Note: the PDK is modified. The flow below ran on IHP SG13G2 with a modified .lib file, in which the cells' delays, pin capacitances and power were randomly rescaled. The results are therefore not those of the original IHP SG13G2. The other PDK files (.lef, .gds, wire RC) are unchanged.

[src/rtl/prng_lfsr.sv]
// Fibonacci LFSR that shifts one bit per clock into an OUT_W-bit word delivered over valid/ready.
// Build option LFSR_PERIOD_CHECK_EN adds a shift counter and reference register that pulse period_done.
module prng_lfsr #(
    parameter int              WIDTH      = 24,
    parameter logic [WIDTH-1:0] TAPS       = 24'hE10000,
    parameter logic [WIDTH-1:0] RESET_SEED = '1,
    parameter int              OUT_W      = 8
) (
    input  logic             clk,
    input  logic             rst,
    input  logic             load_enable,
    input  logic [WIDTH-1:0] seed,
    input  logic             run,
    output logic [OUT_W-1:0] out_data,
    output logic             out_valid,
    input  logic             out_ready,
    output logic [WIDTH-1:0] state,
    output logic             busy,
    output logic             lockup,
    output logic             period_done,
    output logic [1:0]       fsm_state
);

    localparam int CW = $clog2(OUT_W + 1);

    typedef enum logic [1:0] {
        IDLE = 2'd0,
        FILL = 2'd1,
        HOLD = 2'd2
    } fsm_t;

    fsm_t             fsm_q, fsm_d;
    logic [WIDTH-1:0] lfsr_q, lfsr_d;
    logic [OUT_W-1:0] word_q, word_d;
    logic [CW-1:0]    cnt_q, cnt_d;
    logic             lockup_q, lockup_d;
    logic             do_shift;

    logic             fb;
    logic [WIDTH-1:0] shifted;
    logic             shift_zero;
    logic [WIDTH-1:0] lfsr_shift;
    logic [OUT_W-1:0] word_shift;
    logic [OUT_W-1:0] word_first;
    logic [CW-1:0]    cnt_inc;

    // A shift that would land on all-zero is replaced by RESET_SEED; the word still takes fb.
    always_comb begin
        fb         = ^(lfsr_q & TAPS);
        shifted    = {lfsr_q[WIDTH-2:0], fb};
        shift_zero = (shifted == '0);
        lfsr_shift = shift_zero ? RESET_SEED : shifted;
        word_shift = word_q << 1;
        word_shift[0] = fb;
        word_first = '0;
        word_first[0] = fb;
        cnt_inc    = cnt_q + CW'(1);
    end

    // State register.
    always_ff @(posedge clk or posedge rst) begin
        if (rst) begin
            fsm_q    <= IDLE;
            lfsr_q   <= RESET_SEED;
            word_q   <= '0;
            cnt_q    <= '0;
            lockup_q <= 1'b0;
        end else begin
            fsm_q    <= fsm_d;
            lfsr_q   <= lfsr_d;
            word_q   <= word_d;
            cnt_q    <= cnt_d;
            lockup_q <= lockup_d;
        end
    end

    // Handshake: a word transfers on any rising edge where out_valid and out_ready are both 1;
    // out_valid never drops and out_data never changes until that transfer or a seed load.
    always_comb begin
        fsm_d    = fsm_q;
        lfsr_d   = lfsr_q;
        word_d   = word_q;
        cnt_d    = cnt_q;
        lockup_d = 1'b0;
        do_shift = 1'b0;
        if (load_enable) begin
            lfsr_d   = (seed == '0) ? RESET_SEED : seed;
            lockup_d = (seed == '0);
            word_d   = '0;
            cnt_d    = '0;
            fsm_d    = IDLE;
        end else begin
            case (fsm_q)
                IDLE: begin
                    if (run) begin
                        fsm_d = FILL;
                        cnt_d = '0;
                    end
                end
                FILL: begin
                    if (run) begin
                        do_shift = 1'b1;
                        lfsr_d   = lfsr_shift;
                        lockup_d = shift_zero;
                        word_d   = word_shift;
                        cnt_d    = cnt_inc;
                        if (cnt_inc == CW'(OUT_W)) begin
                            fsm_d = HOLD;
                        end
                    end
                end
                HOLD: begin
                    if (out_ready) begin
                        if (run) begin
                            do_shift = 1'b1;
                            lfsr_d   = lfsr_shift;
                            lockup_d = shift_zero;
                            word_d   = word_first;
                            cnt_d    = CW'(1);
                            fsm_d    = (OUT_W == 1) ? HOLD : FILL;
                        end else begin
                            word_d = '0;
                            cnt_d  = '0;
                            fsm_d  = IDLE;
                        end
                    end
                end
                default: begin
                    fsm_d = IDLE;
                end
            endcase
        end
    end

    // Outputs decode registered state only.
    always_comb begin
        out_data  = word_q;
        out_valid = (fsm_q == HOLD);
        busy      = (fsm_q == FILL);
        state     = lfsr_q;
        lockup    = lockup_q;
        fsm_state = fsm_q;
    end

`ifdef LFSR_PERIOD_CHECK_EN
    logic [WIDTH-1:0] pcnt_q;
    logic [WIDTH-1:0] ref_q;
    logic             pdone_q;

    // Reference is the state a load or reset leaves behind; a shift back onto it closes a period.
    always_ff @(posedge clk or posedge rst) begin
        if (rst) begin
            pcnt_q  <= '0;
            ref_q   <= RESET_SEED;
            pdone_q <= 1'b0;
        end else begin
            pdone_q <= 1'b0;
            if (load_enable) begin
                pcnt_q <= '0;
                ref_q  <= lfsr_d;
            end else if (do_shift) begin
                if (lfsr_shift == ref_q) begin
                    pdone_q <= 1'b1;
                    pcnt_q  <= '0;
                end else begin
                    pcnt_q <= pcnt_q + WIDTH'(1);
                end
            end
        end
    end

    assign period_done = pdone_q;
`else
    assign period_done = 1'b0;
`endif

endmodule

[config.mk]
export PLATFORM = ihp-sg13g2
export DESIGN_NAME = prng_lfsr
export DESIGN_NICKNAME = d
export VERILOG_FILES = /design/src/rtl/prng_lfsr.sv
export SDC_FILE = /design/constraint.sdc
export NUM_CORES = 1
export LEC_CHECK = 0
export ABC_AREA = 1
export BUFFER_PORTS_ARGS = -buffer_cell sg13g2_buf_2
export CORE_ASPECT_RATIO = 0.75
export CORE_UTILIZATION = 45
export CTS_BUF_LIST = sg13g2_buf_4 sg13g2_buf_8 sg13g2_buf_16
export DETAILED_ROUTE_END_ITERATION = 7
export LIB_FILES = /design/modified/sg13g2_stdcell_typ_1p20V_25C.lib
export PLACE_DENSITY = 0.66
export SYNTH_ARGS = -nofsm -noshare
export SYNTH_HDL_FRONTEND = slang
export SYNTH_SLANG_ARGS = --single-unit
[constraint.sdc]
create_clock -name clk -period 0.94 [get_ports clk]
set_input_delay 0.188 -clock clk [delete_from_list [all_inputs] [get_ports clk]]
set_output_delay 0.188 -clock clk [all_outputs]
set_load 0.01 [all_outputs]
[ihp-sg13g2_excerpts/config.mk]
# Excerpt of ihp-sg13g2/config.mk
# The design's config.mk overrides what is set with ?=.
export DONT_USE_CELLS += \
sg13g2_lgcp_1 \
sg13g2_sighold \
sg13g2_slgcp_1 \
sg13g2_dfrbp_2
export CORE_MARGIN ?= 17.5
export PLACE_DENSITY ?= 0.65
export MIN_ROUTING_LAYER    ?= Metal2
export MAX_ROUTING_LAYER    ?= Metal5
[ihp-sg13g2_excerpts/tech.lef]
# Excerpt of ihp-sg13g2/lef/sg13g2_tech.lef
LAYER Metal2
  TYPE ROUTING ;
  DIRECTION VERTICAL ;
  PITCH 0.48 ;
  WIDTH 0.20 ;
END Metal2
LAYER Metal3
  TYPE ROUTING ;
  DIRECTION HORIZONTAL ;
  PITCH 0.42 ;
  WIDTH 0.20 ;
END Metal3
LAYER Metal4
  TYPE ROUTING ;
  DIRECTION VERTICAL ;
  PITCH 0.48 ;
  WIDTH 0.20 ;
END Metal4
LAYER Metal5
  TYPE ROUTING ;
  DIRECTION HORIZONTAL ;
  PITCH 0.42 ;
  WIDTH 0.20 ;
END Metal5
# Excerpt of ihp-sg13g2/lef/sg13g2_stdcell.lef
SITE CoreSite
  CLASS CORE ;
  SIZE 0.48 BY 3.78 ;
END CoreSite
[ihp-sg13g2_excerpts/setRC.tcl]
# Excerpt of ihp-sg13g2/setRC.tcl
# Resistance in kohm and capacitance in pF, per um of wire. Final timing uses extracted values instead.
set_layer_rc -layer Metal2 -resistance 2.53519E-03 -capacitance 1.69121E-04
set_layer_rc -layer Metal3 -resistance 1.54329E-03 -capacitance 1.82832E-04
set_layer_rc -layer Metal4 -resistance 6.31424E-04 -capacitance 1.66454E-04
set_layer_rc -layer Metal5 -resistance 6.84051E-04 -capacitance 8.57431E-05
set_wire_rc -signal -resistance 2.07259E-03 -capacitance 1.73072E-04
set_wire_rc -clock -resistance 2.48603E-03 -capacitance 1.44812E-04
[ihp-sg13g2_excerpts/modified/cells.lib]
/* Modified .lib (not the original IHP SG13G2 values) */
/* An excerpt, not the whole library; the values are the modified ones that the flow read. Cells:
   for some kinds of gate, the type with the most total area after synthesis of the first run. It
   also covers part of the worst setup path after synthesis of the first run. Some of that path's
   arcs have their delay table, with only the index points near the path's slews and loads. Further
   tables are examples, with their first few index points only. Everything else is left out. */
/* /design/modified/sg13g2_stdcell_typ_1p20V_25C.lib (modified) */
library (sg13g2_stdcell_typ_1p20V_25C) {
  delay_model : table_lookup;
  capacitive_load_unit (1,pf);
  leakage_power_unit : "1pW";
  time_unit : "1ns";
  voltage_unit : "1V";
  nom_voltage : 1.2;
  power_lut_template (POWER_7x7ds1) {
    variable_1 : input_transition_time;
    variable_2 : total_output_net_capacitance;
  }
  lu_table_template (TIMING_DELAY_7x7ds1) {
    variable_1 : input_net_transition;
    variable_2 : total_output_net_capacitance;
  }
  power_lut_template (passive_POWER_7x1ds1) {
    variable_1 : input_transition_time;
  }
  cell (sg13g2_a21o_1) {
    area : 12.7008;
    cell_leakage_power : 345.085;
    pin (X) {
      direction : "output";
      function : "((A1*A2)+B1)";
      max_capacitance : 0.3;
      timing () {
        related_pin : "A1";
        timing_sense : positive_unate;
        timing_type : combinational;
        cell_rise (TIMING_DELAY_7x7ds1) {
          index_1 ("0.0186, 0.0966, 0.174");
          index_2 ("0.001, 0.0234");
          values ( \
            "0.0856148, 0.160548", \
            "0.123642, 0.198707", \
            "0.150591, 0.226846" \
          );
        }
      }
    }
    pin (A1) {
      direction : "input";
      capacitance : 0.0017936;
      rise_capacitance : 0.00178859;
      fall_capacitance : 0.00179863;
    }
    pin (A2) {
      direction : "input";
      capacitance : 0.00185284;
      rise_capacitance : 0.00188192;
      fall_capacitance : 0.00182376;
    }
    pin (B1) {
      direction : "input";
      capacitance : 0.00173688;
      rise_capacitance : 0.00177933;
      fall_capacitance : 0.00169442;
    }
  }
  cell (sg13g2_buf_2) {
    area : 9.072;
    pin (X) {
      direction : "output";
      function : "A";
      max_capacitance : 0.6;
      timing () {
        related_pin : "A";
        timing_sense : positive_unate;
        timing_type : combinational;
        cell_fall (TIMING_DELAY_7x7ds1) {
          index_1 ("0.0186, 0.0966, 0.174");
          index_2 ("0.001, 0.0468");
          values ( \
            "0.0647106, 0.129922", \
            "0.103168, 0.169758", \
            "0.128453, 0.197061" \
          );
        }
      }
    }
    pin (A) {
      direction : "input";
      capacitance : 0.00188587;
      rise_capacitance : 0.00191736;
      fall_capacitance : 0.00185437;
    }
  }
  cell (sg13g2_buf_4) {
    area : 14.5152;
    pin (X) {
      direction : "output";
      function : "A";
      max_capacitance : 1.2;
      timing () {
        related_pin : "A";
        timing_sense : positive_unate;
        timing_type : combinational;
        cell_fall (TIMING_DELAY_7x7ds1) {
          index_1 ("0.0186, 0.0966");
          index_2 ("0.001, 0.0936");
          values ( \
            "0.0661913, 0.134245", \
            "0.105836, 0.174958" \
          );
        }
      }
    }
    pin (A) {
      direction : "input";
      capacitance : 0.00266555;
      rise_capacitance : 0.00277862;
      fall_capacitance : 0.00255248;
    }
  }
  cell (sg13g2_buf_8) {
    area : 23.5872;
    cell_leakage_power : 1447.72;
    pin (X) {
      direction : "output";
      function : "A";
      max_capacitance : 2.4;
    }
    pin (A) {
      direction : "input";
      capacitance : 0.00616736;
      rise_capacitance : 0.00627037;
      fall_capacitance : 0.00606436;
    }
  }
  cell (sg13g2_dfrbpq_1) {
    area : 48.9888;
    cell_leakage_power : 1046.56;
    pin (Q) {
      direction : "output";
      function : "IQ";
      max_capacitance : 0.3;
      timing () {
        related_pin : "CLK";
        timing_sense : non_unate;
        timing_type : rising_edge;
        cell_rise (TIMING_DELAY_7x7ds1) {
          index_1 ("0.0186, 0.0966, 0.174");
          index_2 ("0.001, 0.0234");
          values ( \
            "0.115671, 0.163951", \
            "0.143473, 0.192179", \
            "0.162468, 0.211085" \
          );
        }
      }
    }
    pin (CLK) {
      direction : "input";
      capacitance : 0.00199417;
      rise_capacitance : 0.00213793;
      fall_capacitance : 0.00182645;
      internal_power () {
        rise_power (passive_POWER_7x1ds1) {
          index_1 ("0.0186, 0.0966");
          values ( \
            "0.00806416, 0.00778216" \
          );
        }
      }
    }
    pin (D) {
      direction : "input";
      capacitance : 0.00102213;
      rise_capacitance : 0.00101486;
      fall_capacitance : 0.0010294;
    }
    pin (RESET_B) {
      direction : "input";
      capacitance : 0.0036624;
      rise_capacitance : 0.00366954;
      fall_capacitance : 0.00365643;
    }
    ff (IQ,IQN) {
      clear : "RESET_B'";
      clocked_on : "CLK";
      next_state : "D";
    }
  }
  cell (sg13g2_inv_1) {
    area : 5.4432;
    cell_leakage_power : 96.3949;
    pin (Y) {
      direction : "output";
      function : "!(A)";
      max_capacitance : 0.3;
      timing () {
        related_pin : "A";
        timing_sense : negative_unate;
        timing_type : combinational;
        cell_rise (TIMING_DELAY_7x7ds1) {
          index_1 ("0.0186, 0.0966");
          index_2 ("0.001, 0.0234, 0.039");
          values ( \
            "0.0156292, 0.0645216, 0.0973841", \
            "0.0302734, 0.096808, 0.13098" \
          );
        }
      }
      internal_power () {
        related_pin : "A";
        rise_power (POWER_7x7ds1) {
          index_1 ("0.0186, 0.0966");
          index_2 ("0.001, 0.0234");
          values ( \
            "0.00145764, 0.00187443", \
            "0.0014572, 0.00164242" \
          );
        }
      }
    }
    pin (A) {
      direction : "input";
      capacitance : 0.00220794;
      rise_capacitance : 0.00224778;
      fall_capacitance : 0.0021681;
    }
  }
  cell (sg13g2_nand2_1) {
    area : 7.2576;
    pin (Y) {
      direction : "output";
      function : "!(A*B)";
      max_capacitance : 0.3;
      timing () {
        related_pin : "B";
        timing_sense : negative_unate;
        timing_type : combinational;
        cell_fall (TIMING_DELAY_7x7ds1) {
          index_1 ("0.0186, 0.0966, 0.174");
          index_2 ("0.001, 0.0234");
          values ( \
            "0.0255945, 0.0935678", \
            "0.0435769, 0.120494", \
            "0.053999, 0.143342" \
          );
        }
      }
    }
    pin (A) {
      direction : "input";
      capacitance : 0.00193357;
      rise_capacitance : 0.00196152;
      fall_capacitance : 0.00190563;
    }
    pin (B) {
      direction : "input";
      capacitance : 0.00199534;
      rise_capacitance : 0.00207434;
      fall_capacitance : 0.00191633;
    }
  }
  cell (sg13g2_nand2_2) {
    area : 10.8864;
    cell_leakage_power : 223.227;
    pin (Y) {
      direction : "output";
      function : "!(A*B)";
      max_capacitance : 0.6;
      timing () {
        related_pin : "A";
        timing_sense : negative_unate;
        timing_type : combinational;
        cell_rise (TIMING_DELAY_7x7ds1) {
          index_1 ("0.0186, 0.0966, 0.174");
          index_2 ("0.001, 0.0468");
          values ( \
            "0.0149247, 0.063286", \
            "0.0284495, 0.094427", \
            "0.0349844, 0.118963" \
          );
        }
        cell_fall (TIMING_DELAY_7x7ds1) {
          index_1 ("0.0186, 0.0966");
          index_2 ("0.001, 0.0468");
          values ( \
            "0.0202641, 0.0937955", \
            "0.0355249, 0.124016" \
          );
        }
      }
      internal_power () {
        related_pin : "B";
        rise_power (POWER_7x7ds1) {
          index_1 ("0.0186, 0.0966, 0.174");
          index_2 ("0.001, 0.0468, 0.078");
          values ( \
            "0.00364572, 0.00396085, 0.0039068", \
            "0.00337968, 0.00370137, 0.00374091", \
            "0.00363332, 0.00362995, 0.00368187" \
          );
        }
      }
    }
    pin (A) {
      direction : "input";
      capacitance : 0.00374639;
      rise_capacitance : 0.00380843;
      fall_capacitance : 0.00368435;
    }
    pin (B) {
      direction : "input";
      capacitance : 0.0038278;
      rise_capacitance : 0.00398805;
      fall_capacitance : 0.00366755;
    }
  }
  cell (sg13g2_nand3_1) {
    area : 9.072;
    pin (Y) {
      direction : "output";
      function : "!(A*B*C)";
      max_capacitance : 0.3;
      timing () {
        related_pin : "A";
        timing_sense : negative_unate;
        timing_type : combinational;
        cell_rise (TIMING_DELAY_7x7ds1) {
          index_1 ("0.0186, 0.0966");
          index_2 ("0.001, 0.0234");
          values ( \
            "0.0187016, 0.0652527", \
            "0.0359848, 0.0966286" \
          );
        }
      }
    }
    pin (A) {
      direction : "input";
      capacitance : 0.00192945;
      rise_capacitance : 0.00195355;
      fall_capacitance : 0.00190535;
    }
    pin (B) {
      direction : "input";
      capacitance : 0.00201636;
      rise_capacitance : 0.00208699;
      fall_capacitance : 0.00194573;
    }
    pin (C) {
      direction : "input";
      capacitance : 0.00199604;
      rise_capacitance : 0.00207717;
      fall_capacitance : 0.00191492;
    }
  }
  cell (sg13g2_o21ai_1) {
    area : 9.072;
    cell_leakage_power : 253.28;
    pin (Y) {
      direction : "output";
      function : "!((A1+A2)*B1)";
      max_capacitance : 0.3;
      timing () {
        related_pin : "A1";
        timing_sense : negative_unate;
        timing_type : combinational;
        cell_rise (TIMING_DELAY_7x7ds1) {
          index_1 ("0.0186, 0.0966");
          index_2 ("0.001, 0.0234");
          values ( \
            "0.0601573, 0.201264", \
            "0.0858135, 0.230429" \
          );
        }
      }
    }
    pin (A1) {
      direction : "input";
      capacitance : 0.00310183;
      rise_capacitance : 0.00318705;
      fall_capacitance : 0.00301661;
    }
    pin (A2) {
      direction : "input";
      capacitance : 0.00307335;
      rise_capacitance : 0.00324534;
      fall_capacitance : 0.00290137;
    }
    pin (B1) {
      direction : "input";
      capacitance : 0.00295286;
      rise_capacitance : 0.00303565;
      fall_capacitance : 0.00287007;
    }
  }
  cell (sg13g2_tielo) {
    area : 7.2576;
    cell_leakage_power : 127.844;
    pin (L_LO) {
      direction : "output";
      function : "0";
    }
  }
  cell (sg13g2_xnor2_1) {
    area : 14.5152;
    cell_leakage_power : 280.464;
    pin (Y) {
      direction : "output";
      function : "!(A^B)";
      max_capacitance : 0.3;
      timing () {
        related_pin : "A";
        timing_sense : non_unate;
        timing_type : combinational;
        cell_rise (TIMING_DELAY_7x7ds1) {
          index_1 ("0.0186, 0.0966, 0.174");
          index_2 ("0.001, 0.0234");
          values ( \
            "0.041341, 0.141675", \
            "0.0622727, 0.166123", \
            "0.0752759, 0.187239" \
          );
        }
      }
    }
    pin (A) {
      direction : "input";
      capacitance : 0.00466609;
      rise_capacitance : 0.00469363;
      fall_capacitance : 0.00463854;
    }
    pin (B) {
      direction : "input";
      capacitance : 0.0042233;
      rise_capacitance : 0.00424098;
      fall_capacitance : 0.00420562;
    }
  }
}
# results with the modified .lib
======== Cells and area after synthesis of the first run, for the excerpt's cell types ========
instances and area
  library cell                  count  area (um^2)
  dfrbpq_1                      39     1910.6
  nand2_2                       80     870.9
  nand2_1                       108    783.8
  inv_1                         125    680.4
  nand3_1                       41     372.0
  o21ai_1                       21     190.5
  buf_8                         4      94.3
  buf_4                         4      58.1
  xnor2_1                       4      58.1
  buf_2                         3      27.2
  a21o_1                        1      12.7
  tielo                         1      7.3
  types not in the excerpt (7)  23     275.8
  total                         454    5341.6

======== Slew, load and delay along the worst setup path after synthesis of the first run ========
Ideal clock, no wire load.
launch
  kind .................................... input port to flip-flop
  arrival at the input port ............... 0.1880 ns
arc by arc
  library cell  pins    edges         input transition (ns)  fanout  load capacitance (pF)  arc delay (ns)
  inv_1         A to Y  fall to rise  0.0000                 2       0.0042                 0.0184
  nand2_1       B to Y  rise to fall  0.0162                 1       0.0022                 0.0286
  inv_1         A to Y  fall to rise  0.0181                 1       0.0021                 0.0179
  nand2_1       B to Y  rise to fall  0.0127                 1       0.0022                 0.0278
  inv_1         A to Y  fall to rise  0.0176                 1       0.0021                 0.0178
  nand2_1       B to Y  rise to fall  0.0127                 1       0.0022                 0.0277
  inv_1         A to Y  fall to rise  0.0176                 1       0.0021                 0.0178
  nand3_1       C to Y  rise to fall  0.0127                 1       0.0026                 0.0471
  buf_4         A to X  fall to fall  0.0333                 7       0.0139                 0.0832
  buf_2         A to X  fall to fall  0.0279                 10      0.0186                 0.0944
  nand3_1       A to Y  fall to rise  0.0440                 1       0.0038                 0.0307
  nand2_2       A to Y  rise to fall  0.0314                 1       0.0037                 0.0272
  nand2_2       A to Y  fall to rise  0.0192                 1       0.0038                 0.0180
  nand2_2       A to Y  rise to fall  0.0171                 1       0.0010                 0.0200
end of the path
  arrival ................................. 0.6647 ns
  required time ........................... 0.8550 ns
  path slack .............................. 0.1903 ns

# results with the modified .lib
==> results of run 1 <==
[cells by family after synthesis]
logic type / count (synthesis)
buf+inv: 148
flops: 39
xor+xnor: 5
simple gates: 239
compound gates: 22
other cells: 1
[worst max path at each step]
stage,slack [ns],end,from
2_1_floorplan,0.19,state[10],seed[1]
3_3_place_gp,-0.01,state[21],seed[9]
3_5_place_dp,-0.01,state[6],seed[9]
4_1_cts,-0.01,state[20],state[12]
5_1_grt,0.002,state[2],state[12]
6_report,0.10,state[17],state[12]
[cell usage in the layout, fill, tap and decap left out, drive strengths merged]
cell type and n:
xnor2 4, a21o 1, inv 131, nand2 188
o21ai 21, tielo 1, nand4 2, nand2b 7
nand3b 1, dfrbpq 39, buf 117, xor2 1
nand3 41
[power by group]
| group | internal [W] | switching [W] | total, W |
|---|---|---|---|
| Combinational | 0.000860 | 0.00101 | 0.00187 |
| Clock | 0.000321 | 0.000323 | 0.000645 |
| Sequential | 0.00215 | 0.000261 | 0.00241 |
[state kept, by name, indices dropped and copies added (netlist names)]
| name | flops |
|---|---|
| cnt_q | 4 |
| out_data | 8 |
| fsm_state | 2 |
| state | 24 |
| lockup | 1 |
[layer usage]
layer | share of wire, % | GRT usage, %
Metal2 | 50 | 16.2
Metal4 | 1.5 | 0
Metal3 | 48 | 11.8
Metal5 | 0 | 0
[Yosys cell counts]
| library cell | n |
|---|---|
| buf_4 | 4 |
| a21o_1 | 1 |
| nand3b_1 | 1 |
| inv_2 | 5 |
| xor2_1 | 1 |
| nand2_1 | 108 |
| nand4_1 | 2 |
| buf_8 | 4 |
| nand2_2 | 80 |
| buf_2 | 3 |
| dfrbpq_1 | 39 |
| nand2b_1 | 7 |
| buf_1 | 5 |
| buf_16 | 2 |
| tielo | 1 |
| xnor2_1 | 4 |
| inv_1 | 125 |
| o21ai_1 | 21 |
| nand3_1 | 41 |
[timing repair]
action / 4_1_cts / 5_1_grt
endpoints found under the setup margin: 12 / 23
gates resized for setup: 0 / 6
hold buffers: 0 / 0
setup buffers: 0 / 4
[cell type report]
class / instances / share of cell area, %
Timing Repair Buffer: 108 / 15.5
Clock buffer: 9 / 2.14
Tie cell: 1 / 0.119
Multi-Input combinational cell: 266 / 39.2
Clock inverter: 1 / 0.0890
Sequential cell: 39 / 31.2
Inverter: 130 / 11.7
[per-stage QoR]
step	cell area, um2	worst slack [ns]	cells	total power, W
4_1_cts	6060	-0.0109	550	0.00499
3_5_place_dp	5920	-0.0110	540	0.00433
2_1_floorplan	5340	0.190	454	0.00356
6_report	6120	0.100	554	0.00493
5_1_grt	6120	0.00207	554	0.00533
3_3_place_gp	5920	-0.0101	540	0.00429
[critical path, delay by kind of cell (launching register included)]
family | cells | cell delay, ns
buf+inv | 6 | 0.28
flops | 1 | 0.16
simple gates | 9 | 0.31
==> flow_metrics.env, run 1 <==
export IMPL_area_delta_synth_final_pct=14.5
export IMPL_drtAntennaViolNets=0
export IMPL_path_max_fanout=8
export IMPL_synth_simple_area_share_pct=39.8
export IMPL_htree_levels=3
export IMPL_synth_compound_area_share_pct=3.80
export IMPL_place_gp_congestion=0.500
export IMPL_grt_ovfl_total=0
export IMPL_synth_comb_area_leader="simple AND/OR/NAND/NOR gates"
export IMPL_cpPeakStageDelay_ns=0.16
export IMPL_cts_sinks=39
export IMPL_grt_max_degree=9
export IMPL_hold_path_end="fsm_state[1]"
export IMPL_min_period_ns=0.840
export IMPL_wl_metal2_mm=5.16
export IMPL_worstPathRequired_ns=1.08
export IMPL_outcome="finished, final reports clean"
export IMPL_dieArea_mm2=0.0208
export IMPL_dr_wl_metal3_mm=4.94
export IMPL_fin_nets=584
export IMPL_worst_pin_slew_ns=0.210
export IMPL_setup_violations=0
export IMPL_synth_area_leaders="dfrbpq_1 (36%), nand2_2 (16%), nand2_1 (15%)"
export IMPL_grt_pass1_vias=2768
export IMPL_synth_distinct_cells=19
export IMPL_dp_hpwl_mm=8.32
export IMPL_cp_start_kind="flop"
export IMPL_drt_iter0_drc=129
export IMPL_seqCellArea_mm2=0.00191
export IMPL_total_leakage_power_nw=735
export IMPL_max_freq_ghz=1.19
export IMPL_drv_fanout=0
export IMPL_io_pins=67
export IMPL_hold_ws_ns=0.149
export IMPL_netlist_area_mm2=0.00534
export IMPL_post_synth_top_area_cell="dfrbpq_1"
export IMPL_r2r_start="state[12]"
export IMPL_rows=24
export IMPL_cp_slowest_cell="dfrbpq_1"
export IMPL_worst_r2r_path_depth=15
export IMPL_fin_worst_skew_ns=0.00800
export IMPL_path_class="reg2reg"
export IMPL_synth_cells=454
export IMPL_io_buffers=65
export IMPL_seq_area_frac_synth_pct=35.8
export IMPL_cts_reportedPaths_clkPinSlew_ns=0.05
export IMPL_synth_xor_area_share_pct=1.36
export IMPL_core_mm2=0.0114
export IMPL_die_height_um=129
export IMPL_min_from="out_ready"
export IMPL_routed_wl_metal4_um=158
export IMPL_layout_drive_gt1_share_pct=31.0
export IMPL_rsz0062_at_grt="no"
export IMPL_hold_depth=4
export IMPL_p_per_area_mw_per_mm2=806
export IMPL_grtUsageTotal_pct=6.87
export IMPL_start_util_pct=47.0
export IMPL_tns_ns=0
export IMPL_yosys_warnings=1
export IMPL_drv_slew=0
export IMPL_nWellTaps=0
export IMPL_muxShareOfSynthArea_pct=0
export IMPL_path_cells="nand2_1 > inv_1 > nand2_1 > inv_1 > nand2_1 > inv_1 > nand2_1 > inv_1 > nand3_1 > buf_2 > buf_4 > nand2_2 > nand2_2 > nand2_2 > nand2_2"
export IMPL_synth_seq_cells=39
export IMPL_vias=2753
export IMPL_max_cap_violations=0
export IMPL_root_buffer="buf_4"
export IMPL_cts_buffers=9
export IMPL_peakVddDrop_uv=16500
export IMPL_rrSetupSlack_ns=0.10
export IMPL_grt_antenna_before_repair=0
export IMPL_via_per_inst=4.97
export IMPL_final_util_pct=53.8
export IMPL_first_pass_iters=4
export IMPL_avgRoutedWirePerCell_um=18.5
export IMPL_die_w_um=161
export IMPL_num_antenna_cells=0
export IMPL_fill_cells=721
export IMPL_syn_nets=483
export IMPL_r2r_end="state[17]"
export IMPL_fin_crit_sh_pct=89.4
export IMPL_postSynthAreaPerCell_um2=11.8
export IMPL_multi_input_area_mm2=0.00240
export IMPL_cts_tree="built"
export IMPL_drc_errors=0
export IMPL_endpoint_kind="flop"
export IMPL_min_path_type="in2reg"
export IMPL_hold_viol_final=0
export IMPL_routed_wl_mm=10.3
export IMPL_insertion_delay_ns=0.23
export IMPL_relSlewSlack_pct=91.6
export IMPL_clk_path_buf_depth=2
export IMPL_yosysTopAreaCellShare_pct=35.8
export IMPL_crit_arrival_ns=0.98
export IMPL_grt_pass1_wl_mm=16.3
(Power assumes the default switching activity.)
==> run 2, diff against run 1 <==
CORE_MARGIN = 20   (was unset)
# results with the modified .lib
==> flow_metrics.env, run 2 (same netlist as run 1, synthesis figures left out) <==
export IMPL_routed_wl_mm=10.3
export IMPL_min_period_ns=0.871
export IMPL_hold_path_end="out_data[0]"
export IMPL_grt_max_degree=9
export IMPL_die_w_um=166
export IMPL_rows=24
export IMPL_cts_hold_fix_buffers=0
export IMPL_drtAntennaViolNets=0
export IMPL_root_buffer="buf_4"
export IMPL_max_cap_violations=0
export IMPL_grtUsageTotal_pct=6.44
export IMPL_io_pins=67
export IMPL_dieArea_mm2=0.0223
export IMPL_clk_path_buf_depth=2
export IMPL_fin_worst_skew_ns=0.00897
export IMPL_grt_pass1_wl_mm=16.2
export IMPL_fin_nets=575
export IMPL_peakVddDrop_uv=20800
export IMPL_insertion_delay_ns=0.24
export IMPL_final_util_pct=53.0
export IMPL_nWellTaps=0
export IMPL_path_max_fanout=8
export IMPL_placed_cell_area_mm2=0.00587
export IMPL_mostFrequentLayoutCells="inv_1 (126), nand2_1 (108), nand2_2 (80)"
export IMPL_io_buffers=65
export IMPL_final_common_cell="inv_1"
export IMPL_die_height_um=134
export IMPL_num_antenna_cells=0
export IMPL_grt_antenna_before_repair=0
export IMPL_htree_levels=3
export IMPL_layout_drive_gt1_share_pct=30.8
export IMPL_grt_ovfl_total=0
export IMPL_drv_slew=0
export IMPL_place_gp_congestion=0.524
export IMPL_hold_depth=3
export IMPL_path_class="reg2reg"
export IMPL_start_util_pct=47.0
export IMPL_drc_errors=0
export IMPL_via_per_inst=4.82
export IMPL_avgRoutedWirePerCell_um=18.8
export IMPL_total_leakage_power_nw=745
export IMPL_drt_iter0_drc=103
export IMPL_fill_cells=716
export IMPL_cts_tree="built"
export IMPL_grt_pass1_vias=2736
export IMPL_min_from="run"
export IMPL_drv_fanout=0
export IMPL_r2r_start="state[21]"
export IMPL_core_mm2=0.0114
export IMPL_max_freq_ghz=1.15
export IMPL_cts_buffers=9
export IMPL_largest_reg_flops=24
export IMPL_vias=2627
export IMPL_rrSetupSlack_ns=0.07
export IMPL_cts_sinks=39
export IMPL_cts_reportedPaths_clkPinSlew_ns=0.05
export IMPL_cp_start_kind="flop"
export IMPL_r2r_end="state[23]"
export IMPL_first_pass_iters=4
export IMPL_endpoint_kind="flop"
export IMPL_outcome="finished, final reports clean"
export IMPL_crit_arrival_ns=1.02
export IMPL_min_path_type="in2reg"
export IMPL_worst_pin_slew_ns=0.211
export IMPL_hold_viol_final=0
export IMPL_worstPathRequired_ns=1.09
export IMPL_p_per_area_mw_per_mm2=809
export IMPL_fin_area_mm2=0.00602
export IMPL_fin_crit_sh_pct=92.6
export IMPL_setup_violations=0
export IMPL_dp_hpwl_mm=8.32
export IMPL_relSlewSlack_pct=91.6
export IMPL_area_delta_synth_final_pct=12.8
export IMPL_worst_r2r_path_depth=9
==> run 2: cell count changes in the layout (fill, tap and decap cells not counted) <==
cell / change
buf_4: -1
buf_8: -1
buf_2: -2
buf_1: -5
==> run 2: layout make-up <==
type | instances | area [um2] | area share (%)
Multi-Input combinational cell | 266 | 2400 | 39.8
Sequential cell | 39 | 1910 | 31.7
Timing Repair Buffer | 99 | 853 | 14.2
Inverter | 130 | 717 | 11.9
Clock buffer | 9 | 131 | 2.17
Tie cell | 1 | 7.26 | 0.120
Clock inverter | 1 | 5.44 | 0.0904
==> run 2: worst max-delay path, stage by stage (launching register included) <==
cell and delay, ns:
dfrbpq_1 0.18, xnor2_1 0.08, xnor2_1 0.11, nand3_1 0.07
buf_1 0.09, buf_2 0.13, nand2_2 0.03, nand2_2 0.03
nand2_1 0.03, nand2_2 0.02
==> run 2: what timing repair did <==
| action | in CTS | in global routing |
|---|---|---|
| resized for setup | 0 | 1 |
| setup endpoints to repair | 0 | 24 |
| setup buffers | 0 | 2 |
==> run 2: how the worst max path moves through the flow <==
stage / startpoint / slack (ns) / depth (start not counted) / to
6_report: state[21] / 0.07 / 9 / state[23]
5_1_grt: state[11] / -0.005 / 15 / state[23]
4_1_cts: state[16] / 0.004 / 8 / state[20]
3_5_place_dp: seed[0] / 0.01 / 14 / state[5]
3_3_place_gp: state[16] / 0.03 / 8 / state[17]
2_1_floorplan: seed[1] / 0.19 / 14 / state[10]
==> run 2: power by group <==
part / total (W) / switching [W] / internal [W]
Combinational: 0.00177 / 0.000954 / 0.000814
Clock: 0.000663 / 0.000341 / 0.000321
Sequential: 0.00244 / 0.000295 / 0.00215
==> run 2: layer usage <==
layer   GRT usage, %  share of wire (%)  routed length (um)
Metal5             0                  0                   0
Metal3          11.1                 48                4890
Metal4             0                1.4                 147
Metal2          15.2                 51                5220
==> run 2: through the flow <==
step | cells | setup WS [ns] | hold WS (ns) | power (W) | setup TNS (ns)
finish | 545 | 0.0693 | 0.130 | 0.00488 | 0
CTS | 543 | 0.00381 | 0.122 | 0.00496 | 0
detailed placement | 533 | 0.00959 | 0.212 | 0.00428 | 0
global route | 545 | -0.00489 | 0.121 | 0.00528 | -0.00521
global placement | 533 | 0.0334 | 0.206 | 0.00423 | 0
floorplan | 454 | 0.190 | 0.196 | 0.00356 | 0
==> run 3, diff against run 2 <==
BUFFER_PORTS_ARGS = unset   (was -buffer_cell sg13g2_buf_2)
DONT_BUFFER_PORTS = 1   (was unset)
PLACE_DENSITY = 0.6   (was 0.66)
# results with the modified .lib
==> flow_metrics.env, run 3 (same netlist as run 1, synthesis figures left out) <==
export IMPL_outcome="finished, final reports clean"
export IMPL_hold_viol_final=0
export IMPL_avgRoutedWirePerCell_um=21.3
export IMPL_htree_levels=3
export IMPL_wl_metal2_mm=5.22
export IMPL_min_period_ns=0.850
export IMPL_dp_hpwl_mm=8.30
export IMPL_via_per_inst=5.11
export IMPL_cp_start_kind="flop"
export IMPL_max_freq_ghz=1.18
export IMPL_area_delta_synth_final_pct=3.09
export IMPL_total_leakage_power_nw=802
export IMPL_crit_arrival_ns=1.00
export IMPL_endpoint_kind="flop"
export IMPL_rrSetupSlack_ns=0.09
export IMPL_worst_pin_slew_ns=0.232
export IMPL_place_gp_congestion=0.531
export IMPL_die_height_um=134
export IMPL_layout_drive_gt1_share_pct=22.4
export IMPL_dr_max_layer_used="Metal4"
export IMPL_die_w_um=166
export IMPL_mostFrequentLayoutCells="inv_1 (126), nand2_1 (108), nand2_2 (80)"
export IMPL_cts_reportedPaths_clkPinSlew_ns=0.04
export IMPL_path_class="reg2reg"
export IMPL_relSlewSlack_pct=90.7
export IMPL_root_buffer="buf_4"
export IMPL_first_pass_iters=4
export IMPL_grtUsageTotal_pct=6.50
export IMPL_clk_path_buf_depth=2
export IMPL_grt_pass1_vias=2639
export IMPL_worst_r2r_path_depth=8
export IMPL_min_path_type="in2reg"
export IMPL_worstPathRequired_ns=1.09
export IMPL_final_common_cell="inv_1"
export IMPL_cts_hold_fix_buffers=0
export IMPL_worstSetupStartpoint="fsm_state[1]"
export IMPL_drv_fanout=0
export IMPL_drv_slew=0
export IMPL_vias=2487
export IMPL_routed_wl_metal4_um=70
export IMPL_nWellTaps=0
export IMPL_num_antenna_cells=0
export IMPL_peakVddDrop_uv=19500
export IMPL_rsz0062_at_grt="no"
export IMPL_insertion_delay_ns=0.23
export IMPL_fin_crit_sh_pct=90.5
export IMPL_hold_ws_ns=0.0382
export IMPL_grt_pass1_wl_mm=16.3
export IMPL_dr_wl_metal3_mm=5.09
export IMPL_io_buffers=0
export IMPL_cp_endpoint="state[13]"
export IMPL_path_max_fanout=8
export IMPL_grt_max_degree=27
export IMPL_fin_nets=517
export IMPL_cts_tree="built"
export IMPL_r2r_start="fsm_state[1]"
export IMPL_setup_violations=0
export IMPL_drc_errors=0
export IMPL_start_util_pct=47.0
export IMPL_io_pins=67
export IMPL_dieArea_mm2=0.0223
export IMPL_largest_reg_flops=24
export IMPL_final_util_pct=48.5
export IMPL_core_mm2=0.0114
export IMPL_drt_iter0_drc=148
export IMPL_grt_antenna_before_repair=0
export IMPL_cts_buffers=9
export IMPL_grt_ovfl_total=0
export IMPL_drtAntennaViolNets=0
export IMPL_max_cap_violations=0
export IMPL_fin_worst_skew_ns=0.00735
export IMPL_p_per_area_mw_per_mm2=840
export IMPL_cts_sinks=39
export IMPL_routed_wl_mm=10.4
export IMPL_rows=24
export IMPL_r2r_end="state[13]"
-- run 3: cell count changes in the layout (fill, tap and decap cells not counted), sizes merged --
| cell | change |
|---|---|
| buf | -58 |
-- run 3: where the power goes --
group / switching (W) / internal (W)
registers: 0.000285 / 0.00216
clock network: 0.000326 / 0.000321
logic: 0.000932 / 0.000604
total: 0.00154 / 0.00308
-- run 3: metal layers --
layer | up-vias | GRT usage (%)
Metal5 | - | 0
Metal2 | 1070 | 14.8
Metal3 | 23 | 11.6
Metal4 | 0 | 0
Metal1 | 1394 | -
-- run 3: critical path: stages, from the launching register on --
cell	delay [ns]
dfrbpq_1	0.19
nand2_1	0.08
o21ai_1	0.11
nand2b_1	0.08
nand2_2	0.08
inv_2	0.04
buf_1	0.13
nand2_2	0.05
nand2_2	0.02
-- run 3: layout make-up --
| class | count | area (um2) |
|---|---|---|
| Sequential cell | 39 | 1920 |
| Clock buffer | 9 | 131 |
| Inverter | 130 | 717 |
| Tie cell | 1 | 7.26 |
| Timing Repair Buffer | 41 | 328 |
| Multi-Input combinational cell | 266 | 2400 |
| Fill cell | 730 | 5860 |
| Clock inverter | 1 | 5.44 |
-- run 3: worst min-delay path by stage --
stage	startpoint	end	slack (ns)	cells after the start
floorplan	state[9]	state[9]	0.20	2
global placement	state[17]	state[17]	0.21	2
detailed placement	state[2]	state[2]	0.22	2
CTS	load_enable	lockup	0.04	2
global route	load_enable	lockup	0.05	2
finish	load_enable	lockup	0.04	2
-- run 3: through the flow --
step | setup slack (ns) | total power, W | area, um2 | instances | TNS, ns
floorplan | 0.190 | 0.00356 | 5340 | 454 | 0
global placement | -0.0272 | 0.00399 | 5320 | 474 | -0.141
detailed placement | -0.0688 | 0.00402 | 5320 | 474 | -0.791
CTS | 0.0561 | 0.00469 | 5470 | 486 | 0
global route | 0.00133 | 0.00501 | 5510 | 487 | 0
finish | 0.0897 | 0.00463 | 5510 | 487 | 0
-- run 3: timing repair --
action                     4_1_cts  5_1_grt
setup endpoints to repair       10       20
resized for setup                0       10
setup buffers                    2        1
pin swaps                        1        0
